$ cat src/rtl/slink_apb_ini.sv
// S-Link APB initiator: turns tunnelled READ/WRITE request packets into single
// APB master transfers and returns the matching response packet.
module slink_apb_ini #(
  parameter logic [7:0]  APB_READ_DT      = 8'h24,
  parameter logic [7:0]  APB_READ_RSP_DT  = 8'h25,
  parameter logic [7:0]  APB_WRITE_DT     = 8'h26,
  parameter logic [7:0]  APB_WRITE_RSP_DT = 8'h27,
  parameter int unsigned TIMEOUT_CYCLES   = 256
) (
  input  logic        apb_clk,
  input  logic        apb_reset_n,
  input  logic        enable,
  input  logic        l2a_valid,
  input  logic [87:0] l2a_data,
  output logic        l2a_accept,
  output logic        a2l_valid,
  output logic [56:0] a2l_data,
  input  logic        a2l_ready,
  output logic [31:0] apb_paddr,
  output logic        apb_pwrite,
  output logic        apb_psel,
  output logic        apb_penable,
  output logic [31:0] apb_pwdata,
  output logic [3:0]  apb_pstrb,
  output logic [2:0]  apb_pprot,
  input  logic [31:0] apb_prdata,
  input  logic        apb_pready,
  input  logic        apb_pslverr,
  output logic        invalid_req_pkt,
  output logic        apb_timeout
);

  typedef enum logic [1:0] {IDLE, SETUP, ACCESS, RESP} state_e;

  localparam int CW = (TIMEOUT_CYCLES > 1) ? $clog2(TIMEOUT_CYCLES) : 1;
  localparam logic [CW-1:0] TMO_LAST =
    CW'((TIMEOUT_CYCLES == 0) ? 0 : TIMEOUT_CYCLES - 1);

  state_e        state_q;
  logic [1:0]    en_sync_q;
  logic [CW-1:0] tmo_cnt_q;
  logic [31:0]   paddr_q;
  logic [31:0]   pwdata_q;
  logic [3:0]    pstrb_q;
  logic          pwrite_q;
  logic          psel_q;
  logic          penable_q;
  logic          a2l_valid_q;
  logic [56:0]   rsp_q;
  logic          invalid_q;
  logic          timeout_q;

  logic          enable_sync;
  logic [7:0]    req_dt;
  logic          req_rd;
  logic          req_wr;
  logic          tmo_hit;
  logic          unused_wc;

  assign enable_sync = en_sync_q[1];
  assign req_dt      = l2a_data[7:0];
  assign req_rd      = (req_dt == APB_READ_DT);
  assign req_wr      = (req_dt == APB_WRITE_DT);
  assign unused_wc   = ^l2a_data[23:8];
  assign tmo_hit     = (TIMEOUT_CYCLES != 0) && (tmo_cnt_q == TMO_LAST);
  assign l2a_accept  = (state_q == IDLE) && enable_sync && l2a_valid;

  // Write responses carry only SLVERR at bit 24; read responses carry RDATA too.
  function automatic logic [56:0] rsp_pkt(input logic wr, input logic [31:0] rdata,
                                          input logic err);
    if (wr) rsp_pkt = {32'h0, err, 16'd1, APB_WRITE_RSP_DT};
    else    rsp_pkt = {err, rdata, 16'd5, APB_READ_RSP_DT};
  endfunction

  always_ff @(posedge apb_clk or negedge apb_reset_n) begin
    if (!apb_reset_n) begin
      en_sync_q   <= 2'b00;
      state_q     <= IDLE;
      tmo_cnt_q   <= '0;
      paddr_q     <= '0;
      pwdata_q    <= '0;
      pstrb_q     <= '0;
      pwrite_q    <= 1'b0;
      psel_q      <= 1'b0;
      penable_q   <= 1'b0;
      a2l_valid_q <= 1'b0;
      rsp_q       <= '0;
      invalid_q   <= 1'b0;
      timeout_q   <= 1'b0;
    end else begin
      en_sync_q <= {en_sync_q[0], enable};
      invalid_q <= 1'b0;
      timeout_q <= 1'b0;
      case (state_q)
        IDLE: begin
          if (l2a_accept) begin
            if (req_rd || req_wr) begin
              paddr_q  <= l2a_data[55:24];
              pwrite_q <= req_wr;
              pwdata_q <= req_wr ? l2a_data[87:56] : 32'h0;
              pstrb_q  <= req_wr ? 4'hF : 4'h0;
              psel_q   <= 1'b1;
              state_q  <= SETUP;
            end else begin
              invalid_q <= 1'b1;
            end
          end
        end
        SETUP: begin
          penable_q <= 1'b1;
          tmo_cnt_q <= '0;
          state_q   <= ACCESS;
        end
        // pready wins over the timeout when both land in the same cycle.
        ACCESS: begin
          if (apb_pready) begin
            psel_q      <= 1'b0;
            penable_q   <= 1'b0;
            rsp_q       <= rsp_pkt(pwrite_q, pwrite_q ? 32'h0 : apb_prdata, apb_pslverr);
            a2l_valid_q <= 1'b1;
            state_q     <= RESP;
          end else if (tmo_hit) begin
            psel_q      <= 1'b0;
            penable_q   <= 1'b0;
            rsp_q       <= rsp_pkt(pwrite_q, 32'h0, 1'b1);
            a2l_valid_q <= 1'b1;
            timeout_q   <= 1'b1;
            state_q     <= RESP;
          end else begin
            tmo_cnt_q <= tmo_cnt_q + 1'b1;
          end
        end
        RESP: begin
          if (a2l_ready || !enable_sync) begin
            a2l_valid_q <= 1'b0;
            state_q     <= IDLE;
          end
        end
        default: state_q <= IDLE;
      endcase
    end
  end

  assign a2l_valid       = a2l_valid_q;
  assign a2l_data        = rsp_q;
  assign apb_paddr       = paddr_q;
  assign apb_pwrite      = pwrite_q;
  assign apb_psel        = psel_q;
  assign apb_penable     = penable_q;
  assign apb_pwdata      = pwdata_q;
  assign apb_pstrb       = pstrb_q;
  assign apb_pprot       = 3'b000;
  assign invalid_req_pkt = invalid_q;
  assign apb_timeout     = timeout_q;

endmodule
$ cat config.mk
export PLATFORM = asap7
export DESIGN_NAME = slink_apb_ini
export DESIGN_NICKNAME = d
export VERILOG_FILES = /design/src/rtl/slink_apb_ini.sv
export SDC_FILE = /design/constraint.sdc
export NUM_CORES = 1
export LEC_CHECK = 0
export ABC_AREA = 1
export BUFFER_PORTS_ARGS = -buffer_cell BUFx2_ASAP7_75t_R
export CORE_UTILIZATION = 46
export CORNER = TC
export CTS_CLUSTER_SIZE = 20
export DETAILED_ROUTE_END_ITERATION = 7
export PLACE_DENSITY = 0.86
export SKIP_CTS_REPAIR_TIMING = 1
export SKIP_LAST_GASP = 1
export SLEW_MARGIN = 15
export SYNTH_ARGS = -nofsm -noshare
export SYNTH_HDL_FRONTEND = slang
export SYNTH_SLANG_ARGS = --single-unit
$ cat constraint.sdc
# times in ps, capacitances in fF
create_clock -name apb_clk -period 550 [get_ports apb_clk]
set_input_delay 55 -clock apb_clk [delete_from_list [all_inputs] [get_ports apb_clk]]
set_output_delay 55 -clock apb_clk [all_outputs]
set_load 3 [all_outputs]
Word-level counts from Yosys, hierarchy flattened
Index checks and enable logic that the tools add are counted.
- register bits after elaboration: 143
- input bits: 127
- bits in writable memories: 0
- word-level logic and storage cells: 74
- latch bits: 0
- ROM bits: 0
- memories: 0
- output and inout bits: 135
- multiplexer cells: 31
- reductions and logical operators: 17
- div/mod/pow operators: 0
- $lt $le $gt $ge: 0
- add/subtract/negate cells: 1
- bitwise logic cells: 0
- multiply operators: 0
- shifts and indexed selects: 0
- equality and inequality tests: 12
- operator list (cell ; count):
    57-bit 2-to-1 mux ; 4
    32-bit 2-to-1 mux ; 1
    8-bit by 6-bit == test with 1-bit output (second input constant) ; 2
    8-bit 2-to-1 mux ; 2
    8-bit one-hot mux with 2 select lines ; 1
    1-bit 2-to-1 mux ; 13
    2-bit 2-to-1 mux ; 5
    3-bit AND reduction ; 3
    8-bit by 1-bit adder with 8-bit output (second input constant) ; 1
    8-bit == test (second input constant) ; 1
    2-bit inequality test (second input constant) ; 4
    2-bit one-hot mux with 4 select lines ; 1
    4-bit AND reduction ; 2
    2-bit nonzero test ; 4
    1-bit one-hot mux with 2 select lines ; 3
    2-bit == test (second input constant) ; 2
    4-bit 2-to-1 mux ; 1
    2-bit AND reduction ; 2
    3-bit inequality test (second input constant) ; 1
    2-bit by 1-bit == test with 1-bit output (second input constant) ; 1
    1-bit logical AND ; 2
    2-bit logical NOT ; 1
    1-bit logical OR ; 2
    2-bit by 1-bit inequality test with 1-bit output (second input constant) ; 1
    1-bit logical NOT ; 1

Longest topological paths before layout
Gate-level depths: netlist (run 1).
- depth after elaboration: 5
- gate-level depth with buffers: 9
- depth with buffers taken out: 8

Worst setup path before layout (run 1)
OpenSTA, ideal clock, no wires.
- path type: reg-to-reg
- start: register state_q[1]
- end: register tmo_cnt_q[1]
- arrival time: 248.1 ps
- library setup time: 22.6 ps
- stages on the path, launching flop included: 7
- buffers on the path: 0
- data required time: 527.4 ps
- slack: 279.3 ps
- cells stage by stage: DFFASRHQNx1 INVx1 NOR2x1 INVx1 OAI21x1 OR2x2 NAND2x1
- cells in the longest elaborated chain, start to end: 3
- RTL lines (item ; line ; source):
    start: declaration ; 39 ; state_e state_q;
    start signal: assignment ; 78 ; state_q <= IDLE;
    start signal: assignment ; 103 ; state_q <= SETUP;
    start signal: assignment ; 112 ; state_q <= ACCESS;
    2-bit == test or 2-bit by 1-bit == test with 1-bit output (tied branches) ; 94 ; case (state_q)
    2-bit inequality test (no source line) or 2-bit nonzero test (tied branches) ; - ;
    3-bit AND reduction (no source line) ; - ;
    end signal: assignment ; 130 ; tmo_cnt_q <= tmo_cnt_q + 1'b1;
    end: declaration ; 41 ; logic [CW-1:0] tmo_cnt_q;
Several ways; a longest one is shown, not always the timed one.
A chain may end at the register's enable or synchronous reset.

Final worst setup path (run 1)
- start: register state_q[1]
- end: register pwdata_q[23] (netlist: apb_pwdata[23])
- cells in the longest elaborated chain, start to end: 4
- RTL lines (item ; line ; source):
    2-bit logical NOT (*) ; 66, 94 ;
    1-bit logical AND (2 in a row) ; 66 ; assign l2a_accept = (state_q == IDLE) && enable_sync && l2a_valid;
    3-bit AND reduction (no source line) (*) ; - ;
    end signal: assignment ; 100 ; pwdata_q <= req_wr ? l2a_data[87:56] : 32'h0;
    end: declaration ; 43 ; logic [31:0] pwdata_q;
Every way passes the cells marked *; elsewhere a longest branch is shown, timed or not.

==> results.md, run 1 <==
- Status: completed
- Critical-path top delay cell: DFFASRHQNx1
- Area Growth Syn to Fin: 37.6%
- GR Overflow Total: 0
- 1st-iter DRT viols: 136
- CTS tree: built
- Ports: 262
- Mapped cell area: approximately 90 µm²
- Final Skew: 6.86 ps
- Syn Inst Count: around 650
- Die area: 255 µm²
- CP arrival: 400 ps
- Leak: 0.0998 µW
- Overall routing resource usage: ~9.1%
- Root buf cell: BUFx4
- Cell family with most CP delay: simple AND/OR/NAND/NOR gates
- Worst VDD drop: 0.00203 V
- Worst path max stage delay: 85 ps
- Final Hold Fails: 0
- Hold_sp: a2l_ready
- Hold WS: 3.38 ps
- Drt total wl: 2050 µm
- Critical Path Fanout Max: 96
- Drt pass-1 iters: 4
- Worst Hold Class: input port to flip-flop
- Port-buffer cells: 224
- #FFs+latches synth: 118
- Tcrit/Tclk final: 62.1%
- Power density over cell area: 5660 nW/µm²
- Main combinational cell family by area after synthesis: compound AO/OA/AOI/OAI gates
- Yosys cell types: 27
- Reg-to-reg startpoint: state_q[1]$_DFFE_PN0P_
- Pin count of the biggest net entering global routing: 97
- Critical Path RT: 608 ps
- Via count: just under 7000
- Syn avg cell area: between 0.1 and 0.15 µm²
- Top cell type by total area after synthesis: DFFASRHQNx1
- Final setup TNS: 0 ps
- Starting density of the core: 46.8%
- Tightest Pin Transition: 213 ps
- Multi-input combinational cell area: 32.9 µm²
- Min cycle time layout: ~340 ps
- Number of remaining DRC errors: 0
- Crit Path Class: flip-flop to flip-flop
- N_diodes: 0
- Post-synthesis xor/xnor area fraction: less than 1%
- Compound-Gate Fraction of Synth Area: between 10% and 20%
- Core Area: about 190 µm²
- Fmax: 2930 MHz
- Rows: 51
- First-pass GRT wire length: around 3000 µm
- NumNets Final: 1208
- Share of layout cells above drive strength 1: 38.7%
- Critical path capture point type: flip-flop
- Largest cells by area after synthesis: DFFASRHQNx1, OAI21x1, NAND2x1
- Commonest non-fill, non-tap cell in the layout: BUFx2
- Adder-cell share of the synthesized area: 0%
- Element type at the critical path start: flip-flop
- Hpwl dp: 1430 µm
- Commonest cells after routing, fill and taps aside: BUFx2, INVx1, DFFASRHQNx1, TIEHIx1, NAND2x1
- Chip width: 16.0 µm
- FILL cells: 900
- Unrepaired setup endpoints after global routing: no
- Clk pin slew, worst setup/hold paths: 16 ps
- Final setup violation count: 0
- Register area share after synthesis: between 40 and 50%
- Register area: 44.7 µm²
- CTS Buffer Depth: 2
- Number of global-route vias before repair: ~6200
- Yosys top cell area share: between 40% and 50%
- Vias per cell: 5.81
- Clk sinks: between 100 and 150
- Critical path startpoint: state_q[1]$_DFFE_PN0P_
- Post-DRT Antenna Nets: 0
- Crit-path cells: AND2x2, AND3x1, NAND2x2, BUFx6f, NAND2x1, OAI21x1
- # H-tree levels: 4
- Die Y: ~16 µm
- Clock Latency Late Sink: 84 ps
- Simple-gate portion of the synthesized area: 16.1%
- Relative slew slack: 33.4%
- Buf+Inv Stages, Crit Path: 1
- Number of buffers created by CTS: 17
- Drt wl/cell: about 1.7 µm
- Yosys warns: 1
- Final Wtd Congestion: about 0.55
- Max Cap Violations: 0
- Final slew viol count: 0
-- cell usage after synthesis, drive strengths merged --
| cell type | instances |
|---|---|
| OAI21 | 114 |
| TIEHI | 1 |
| BUF | 55 |
| NAND2 | 118 |
| INV | 159 |
| NOR2 | 20 |
| OA21 | 35 |
| DFFASRHQN | 118 |
| AO21 | 2 |
| AOI21 | 6 |
| AND2 | 9 |
| TIELO | 1 |
| AND3 | 3 |
| XNOR2 | 2 |
| OAI22 | 1 |
| NOR3 | 1 |
| XOR2 | 1 |
| OR2 | 3 |
| OR4 | 1 |
| NAND3 | 2 |
-- where the power goes --
group          total (µW)  switching (µW)  internal, µW
sequential            217            16.2           201
combinational         204             136          67.7
clock                 279             133           145
-- per-layer routing --
metal	track usage (%)	wire length, µm	vias up
M7	0	0	-
M6	0	0	0
M5	3.83	111	0
M4	5.44	257	143
M3	16.7	1010	534
M2	19.3	672	3639
M1	-	-	2637
-- path summary, 6_finish.rpt --
check / endpoint / slack [ps] / cells after the start
setup reg to reg: apb_pwdata[23]$_DFFE_PN0P_ / 208 / 6
hold / removal: state_q[0]$_DFFE_PN0P_ / 3 / 3
hold reg to reg: en_sync_q[1]$_DFF_PN0_ / 47 / 1
setup / recovery: apb_pwdata[23]$_DFFE_PN0P_ / 208 / 6
max in group asynchronous: apb_pwdata[22]$_DFFE_PN0P_ / 392 / 3
min in group asynchronous: a2l_data[29]$_DFFE_PN0P_ / 12 / 2
-- state kept, by name, summed over array words and instances (netlist names) --
signal / cells
apb_paddr: 32
apb_pstrb: 1
apb_pwdata: 32
en_sync_q: 2
apb_penable: 1
a2l_data: 36
tmo_cnt_q: 8
state_q: 2
apb_timeout: 1
apb_psel: 1
a2l_valid: 1
invalid_req_pkt: 1
-- cells by family after synthesis --
family,Yosys count
XOR/XNOR,3
AO/OA/AOI/OAI,158
flip-flops,118
AND/OR/NAND/NOR,157
other,2
buffers and inverters,214
-- final cells by class --
cell class | instances | area share (%)
inverters | 159 | 5.70
flip-flops and latches | 118 | 36.2
clock inverters | 15 | 2.02
repair buffers | 328 | 19.5
well taps | 102 | 2.41
clock buffers | 17 | 2.72
multi-input cells | 318 | 26.6
tie cells | 139 | 4.92
-- stage by stage --
stage / total power [µW] / instance area [µm²] / utilization [%] / setup WS, ps / instances
2_1_floorplan: 379 / 95.8 / - / 279 / 789
3_3_place_gp: 411 / 111 / 57.6 / 233 / 1064
3_5_place_dp: 413 / 111 / 57.6 / 229 / 1064
4_1_cts: 690 / 116 / 60.7 / 225 / 1096
5_1_grt: 722 / 124 / 64.5 / 209 / 1196
6_report: 699 / 124 / 64.5 / 208 / 1196
-- tightest hold or removal path, stage by stage --
cell and delay (ps):
BUFx2 13, OR4x1 22, NAND2x1 11
(Power assumes the default switching activity.)
==> run 2: changes to the inputs <==
--- a/config.mk
+++ b/config.mk
@@ -11,7 +11,7 @@
 export CORNER = TC
 export CTS_CLUSTER_SIZE = 20
 export DETAILED_ROUTE_END_ITERATION = 7
-export PLACE_DENSITY = 0.86
+export PLACE_DENSITY = 0.89
 export SKIP_CTS_REPAIR_TIMING = 1
 export SKIP_LAST_GASP = 1
 export SLEW_MARGIN = 15
==> constraint.sdc (replaced) <==
# times in ps, capacitances in fF
create_clock -name apb_clk -period 280 [get_ports apb_clk]
set_input_delay 28 -clock apb_clk [delete_from_list [all_inputs] [get_ports apb_clk]]
set_output_delay 28 -clock apb_clk [all_outputs]
set_load 3 [all_outputs]
==> run 2 against run 1 <==
The flow now finishes with violations (negative hold slack, negative setup slack). Critical path type unchanged. Register-to-register slack lost 280 ps. Clock skew shrank 1.5 ps. Routed wire length grew 22%. Critical path depth grew 1. Cell area grew 9.8%. First-iteration DRC count grew 30%. Combinational power grew 130%.
==> results.md, run 2 (synthesized netlist as in run 1, its figures left out) <==
- Worst VDD drop: 0.00658 V (+220%)
- Reg-to-reg startpoint: state_q[0]$_DFFE_PN0P_
- Tightest Pin Transition: 233 ps (+19.4 ps)
- Share of layout cells above drive strength 1: 46.4% (+7.8 points)
- Die area: 255 µm² (unchanged)
- Rows: 51 (unchanged)
- Power density over cell area: 10700 nW/µm² (+90%)
- Hold Crit Endpoint: a2l_data[32]$_DFFE_PN0P_
- Drt total wl: 2490 µm (+22%)
- Fmax: 2880 MHz (-1.8%)
- First-pass GRT wire length: 3020 µm (-0.95%)
- Overall routing resource usage: 9.09% (-0.013 points)
- Worst Hold Class: input port to flip-flop
- Status: finished with violations
- Clock Latency Late Sink: 83 ps (about the same)
- Non-Filler Instances: 1338 (+12%)
- Commonest cells after routing, fill and taps aside: BUFx2, INVx1, DFFASRHQNx1, TIEHIx1, OAI21x1
- Final Wtd Congestion: 0.569 (+3.2%)
- Core Area: 192 µm² (unchanged)
- Hold WS: -31.8 ps (-35.1 ps)
- Port-buffer cells: 224 (unchanged)
- Hold_sp: apb_prdata[8]
- NumNets Final: 1350 (+12%)
- FILL cells: 781 (-13%)
- WL M3: 1310 µm (+31%)
- Hold Path Cell Cnt: 3 (unchanged)
- Number of buffers created by CTS: 17 (unchanged)
- DP Cell Count: 1076 (+1.1%)
- Min cycle time layout: 348 ps (+6.23 ps)
- Post-route cell area: 136 µm² (+9.8%)
- Chip width: 16.0 µm (unchanged)
- Final setup TNS: -1927 ps (-1927 ps)
- Critical Path RT: 356 ps (-252 ps)
- Leak: 0.116 µW (+16%)
- Pin count of the biggest net entering global routing: 97 (unchanged)
- Via count: 7811 (+12%)
- Starting density of the core: 46.8% (unchanged)
- GR Overflow Total: 0 (unchanged)
- WL M4: 293 µm (+14%)
- Post-DRT Antenna Nets: 0 (unchanged)
- Ports: 262 (unchanged)
- R2r setup slk: -68 ps (-276 ps)
- Hpwl dp: 1440 µm (+0.58%)
- Drt pass-1 iters: 4 (unchanged)
- Element type at the critical path start: flip-flop
- N_diodes: 0 (unchanged)
- Max FFs per register: 36 (unchanged)
- Clk sinks: 118 (unchanged)
- R2r worst-path depth: 7 (+1)
- CP arrival: 424 ps (+24 ps)
- Number of global-route vias before repair: 6184 (-1.0%)
- CTS tree: built
- Drt wl/cell: 1.86 µm (+8.7%)
- Final Hold Fails: 21 (+21)
- Tcrit/Tclk final: 124% (+62 points)
- Setup ws final: -67.8 ps (-276 ps)
- Vias per cell: 5.84 (+0.42%)
- Multi-input combinational cell area: 33.3 µm² (+1.4%)
- Critical Path Fanout Max: 96 (unchanged)
- Reg2reg end: apb_pwdata[20]$_DFFE_PN0P_
- Register area: 44.7 µm² (unchanged)
- Root buf cell: BUFx4
- Max Cap Violations: 0 (unchanged)
- Final setup violation count: 55 (+55)
- Violated checks: negative hold slack, negative setup slack
- Wire length on M2: 749 µm (+11%)
- Critical path capture point type: flip-flop
- # H-tree levels: 4 (unchanged)
- 1st-iter DRT viols: 177 (+30%)
- Area Growth Syn to Fin: 51.0%
- Final slew viol count: 0 (unchanged)
- Relative slew slack: 27.3% (-6.1 points)
- Final Skew: 5.40 ps (-1.46 ps)
- Area of placed instances: 112 µm² (+1.6%)
- Crit Path Class: flip-flop to flip-flop
- Die Y: 16.0 µm (unchanged)
- Commonest non-fill, non-tap cell in the layout: BUFx2
- Clk pin slew, worst setup/hold paths: 15 ps (about the same)
- CTS Buffer Depth: 2 (unchanged)
- Number of remaining DRC errors: 0 (unchanged)
run 2: worst max path at each step:
stage                                       from                    endpoint  slack, ps  cells after the start
final                     state_q[0]$_DFFE_PN0P_  apb_pwdata[20]$_DFFE_PN0P_        -68                      7
after global routing      state_q[0]$_DFFE_PN0P_  apb_pwdata[20]$_DFFE_PN0P_        -31                      7
after CTS                 state_q[1]$_DFFE_PN0P_    tmo_cnt_q[3]$_DFFE_PN0P_         -2                      7
after detailed placement  state_q[1]$_DFFE_PN0P_    tmo_cnt_q[3]$_DFFE_PN0P_          4                      7
after global placement    state_q[1]$_DFFE_PN0P_    tmo_cnt_q[1]$_DFFE_PN0P_          9                      7
after floorplan           state_q[1]$_DFFE_PN0P_    tmo_cnt_q[1]$_DFFE_PN0P_          9                      6
run 2: where the power goes:
group | switching [µW] | leakage (µW) | internal (µW) | total, µW
sequential | 23.2 | 0.0192 | 395 | 418
clock | 252 | 0.00731 | 307 | 559
combinational | 296 | 0.0894 | 183 | 479
run 2: per-layer routing:
metal	part of all wire [%]	global-route usage, %
M7	0	0
M6	0	0
M5	5.3	3.69
M4	12	5.10
M3	53	16.8
M2	30	19.5
run 2: worst max-delay path, stage by stage, from the launching register on:
cell         delay (ps)
DFFASRHQNx1          60
AND2x2               24
AND3x1               37
NAND2x2              19
BUFx24               33
NAND2x1              53
OAI21x1              21
BUFx2                23
run 2: through the flow:
step / setup slack, ps / hold slack [ps] / total power (µW) / util [%]
final: -67.8 / -31.8 / 1460 / 70.7
after global routing: -31.2 / -35.5 / 1500 / 70.7
after CTS: -2.16 / -54.4 / 1380 / 61.6
after detailed placement: 3.59 / 34.1 / 827 / 58.5
after global placement: 8.54 / 34.1 / 823 / 58.5
after floorplan: 9.31 / 6.84 / 744 / -
run 2: layout make-up:
class                      count  area share, %
sequential                   118           33.0
timing repair buffer         470           26.2
multi-input combinational    318           24.6
inverter                     159           5.22
tie                          139           4.48
clock buffer                  19           2.78
tap                          102           2.19
clock inverter                13           1.60
==> run 3: changes to the inputs <==
--- a/config.mk
+++ b/config.mk
@@ -11,6 +11,7 @@
 export CORNER = TC
 export CTS_CLUSTER_SIZE = 20
 export DETAILED_ROUTE_END_ITERATION = 7
+export GPL_TIMING_DRIVEN = 0
 export PLACE_DENSITY = 0.89
 export SKIP_CTS_REPAIR_TIMING = 1
 export SKIP_LAST_GASP = 1
==> run 3 against run 2 <==
The run still ends with negative hold slack, negative setup slack unresolved. Routed wire length up 7.9%. Non-clock buffer count increased by 84. Core utilization up 3.9 points. Die area unchanged. Clock power is 1% higher. Critical path type is now flip-flop to output pin. Critical endpoint is now l2a_accept. Largest power group unchanged.
==> results.md, run 3 (synthesized netlist as in run 1, its figures left out) <==
- Status: finished with violations
- Violated checks: negative hold slack, negative setup slack
- Starting density of the core: 46.8% (unchanged)
- Final Skew: 5.50 ps (+0.0984 ps)
- Number of remaining DRC errors: 0 (unchanged)
- DP Cell Count: 1117 (+3.8%)
- Crit Path Class: flip-flop to output pin
- Root buf cell: BUFx4
- Pin count of the biggest net entering global routing: 48 (-51%)
- Critical Path Fanout Max: 4 (-96%)
- First-pass GRT wire length: 3150 µm (+4.5%)
- Die Y: 16.0 µm (unchanged)
- Drt wl/cell: 1.89 µm (+1.5%)
- Drt pass-1 iters: 4 (unchanged)
- Hpwl dp: 1580 µm (+9.7%)
- Hold WS: -31.2 ps (+0.549 ps)
- 1st-iter DRT viols: 119 (-33%)
- Final slew viol count: 0 (unchanged)
- CP arrival: 258 ps (-166 ps)
- Ports: 262 (unchanged)
- Leak: 0.128 µW (+11%)
- Power, Total: 1520 µW (+4.5%)
- Via count: 8282 (+6.0%)
- Worst path max stage delay: 76 ps (+16 ps)
- Reg2reg end: apb_pwdata[28]$_DFFE_PN0P_
- Critical-path top delay cell: DFFASRHQNx1
- Port-buffer cells: 224 (unchanged)
- WL M4: 299 µm (+2.0%)
- Final Hold Fails: 13 (-38%)
- Commonest cells after routing, fill and taps aside: BUFx2, INVx1, DFFASRHQNx1, TIEHIx1, NAND2x1
- Clock Latency Late Sink: 83 ps (about the same)
- Unrepaired setup endpoints after global routing: yes
- Worst VDD drop: 0.00416 V (-37%)
- Overall routing resource usage: 9.52% (+0.43 points)
- Hold_sp: apb_prdata[2]
- Post-route cell area: 143 µm² (+5.5%)
- Rows: 51 (unchanged)
- Number of global-route vias before repair: 6475 (+4.7%)
- N_diodes: 0 (unchanged)
- CTS Buffer Depth: 2 (unchanged)
- Final Wtd Congestion: 0.563 (-1.0%)
- Buf+Inv Stages, Crit Path: 2 (unchanged)
- Flop pwr share: 27.8% (-0.9 points)
- Element type at the critical path start: flip-flop
- Sw Share: 39.6% (+0.38 points)
- R2r worst-path depth: 8 (+1)
- Area of placed instances: 116 µm² (+3.2%)
- Max FFs per register: 36 (unchanged)
- Tightest Pin Transition: 170 ps (-62.9 ps)
- Reg-to-reg startpoint: state_q[1]$_DFFE_PN0P_
- Setup ws final: -5.52 ps (+62.2 ps)
- Area Growth Syn to Fin: 59.4%
- Core Area: 192 µm² (unchanged)
- Cell family with most CP delay: flip-flops
- Post-DRT Antenna Nets: 0 (unchanged)
- Number of buffers created by CTS: 17 (unchanged)
- Internal power: 919 µW (+3.9%)
- Share of layout cells above drive strength 1: 49.4% (+2.9 points)
- Hold Path Cell Cnt: 3 (unchanged)
- Final core utilization: 74.6% (+3.9 points)
- NetSw: 603 µW (+5.5%)
- Tcrit/Tclk final: 102% (-22 points)
- Clock power share: 37.2% (-1.2 points)
- Commonest non-fill, non-tap cell in the layout: BUFx2
- Chip width: 16.0 µm (unchanged)
- Critical path capture point type: output pin
- NumNets Final: 1435 (+6.3%)
- Power density over cell area: 10600 nW/µm² (-0.95%)
- Crit-path cells: AND2x2, AND3x1, BUFx3, BUFx6f
- CTS tree: built
- Clk sinks: 118 (unchanged)
- Drt total wl: 2690 µm (+7.9%)
- Combinational fraction of design power: 35.1% (+2.2 points)
- Non-Filler Instances: 1423 (+6.4%)
- Relative slew slack: 46.9% (+20 points)
- Critical Path RT: 252 ps (-104 ps)
- Fmax: 3500 MHz (+22%)
- Clk pin slew, worst setup/hold paths: 16 ps (about the same)
- Vias per cell: 5.82 (-0.30%)
- # H-tree levels: 4 (unchanged)
- Die area: 255 µm² (unchanged)
- Wire length on M2: 800 µm (+6.8%)
- Hold Crit Endpoint: a2l_data[26]$_DFFE_PN0P_
- GR Overflow Total: 0 (unchanged)
- Max Cap Violations: 0 (unchanged)
- Worst Hold Class: input port to flip-flop
- Min cycle time layout: 286 ps (-62.2 ps)
- R2r setup slk: -4 ps (+63 ps)
- WL M3: 1440 µm (+10%)
- Final setup violation count: 39 (-29%)
[run 3: cell types whose count changed in the layout (fill, tap and decap cells not counted), moves of 3 or more]
cell / delta
NAND2x2: -8
BUFx10: -3
BUFx12f: +3
NAND2x1: +8
BUFx3: +26
BUFx2: +52
[run 3: worst min-delay path, cell delays in order]
cell and delay, ps:
BUFx2 16, NAND2x1 12, OAI21x1 9
[run 3: metrics by stage]
step	worst slack (ps)	setup TNS (ps)
after global routing	-13.9	-474
after detailed placement	-17.8	-504
final	-5.52	-84.2
after global placement	-12.8	-396
after CTS	-20.0	-797
after floorplan	9.31	0
[run 3: power groups by stage]
stage / Clock, µW / Sequential (µW) / Combinational [µW]
after floorplan: 0 / 432 / 311
after global placement: 0 / 435 / 405
after detailed placement: 0 / 435 / 413
after CTS: 564 / 426 / 414
after global routing: 586 / 424 / 555
final: 566 / 422 / 534
[run 3: worst max-delay path by stage]
stage | start | endpoint | slack, ps | depth (start not counted)
5_1_grt | state_q[1]$_DFFE_PN0P_ | l2a_accept | -14 | 4
3_3_place_gp | tmo_cnt_q[4]$_DFFE_PN0P_ | a2l_data[30]$_DFFE_PN0P_ | -13 | 8
2_1_floorplan | state_q[1]$_DFFE_PN0P_ | tmo_cnt_q[1]$_DFFE_PN0P_ | 9 | 6
4_1_cts | state_q[1]$_DFFE_PN0P_ | l2a_accept | -20 | 4
3_5_place_dp | tmo_cnt_q[4]$_DFFE_PN0P_ | a2l_data[30]$_DFFE_PN0P_ | -18 | 8
6_report | state_q[1]$_DFFE_PN0P_ | l2a_accept | -6 | 4
[run 3: cell type report]
class / count / area, µm²
fillers: 733 / 48.6
flip-flops and latches: 118 / 44.7
repair buffers: 499 / 37.8
multi-input cells: 319 / 33.0
inverters: 159 / 7.09
tie cells: 139 / 6.08
plain buffers: 55 / 5.18
clock buffers: 18 / 3.54
well taps: 102 / 2.97
clock inverters: 14 / 2.84
[run 3: metal layers]
metal	up-vias	global-route usage, %	share of wire (%)
M1	3092	-	-
M2	4333	19.9	30
M3	696	18.9	54
M4	161	4.76	11
M5	0	3.41	5.3
M6	0	0	0
M7	-	0	0
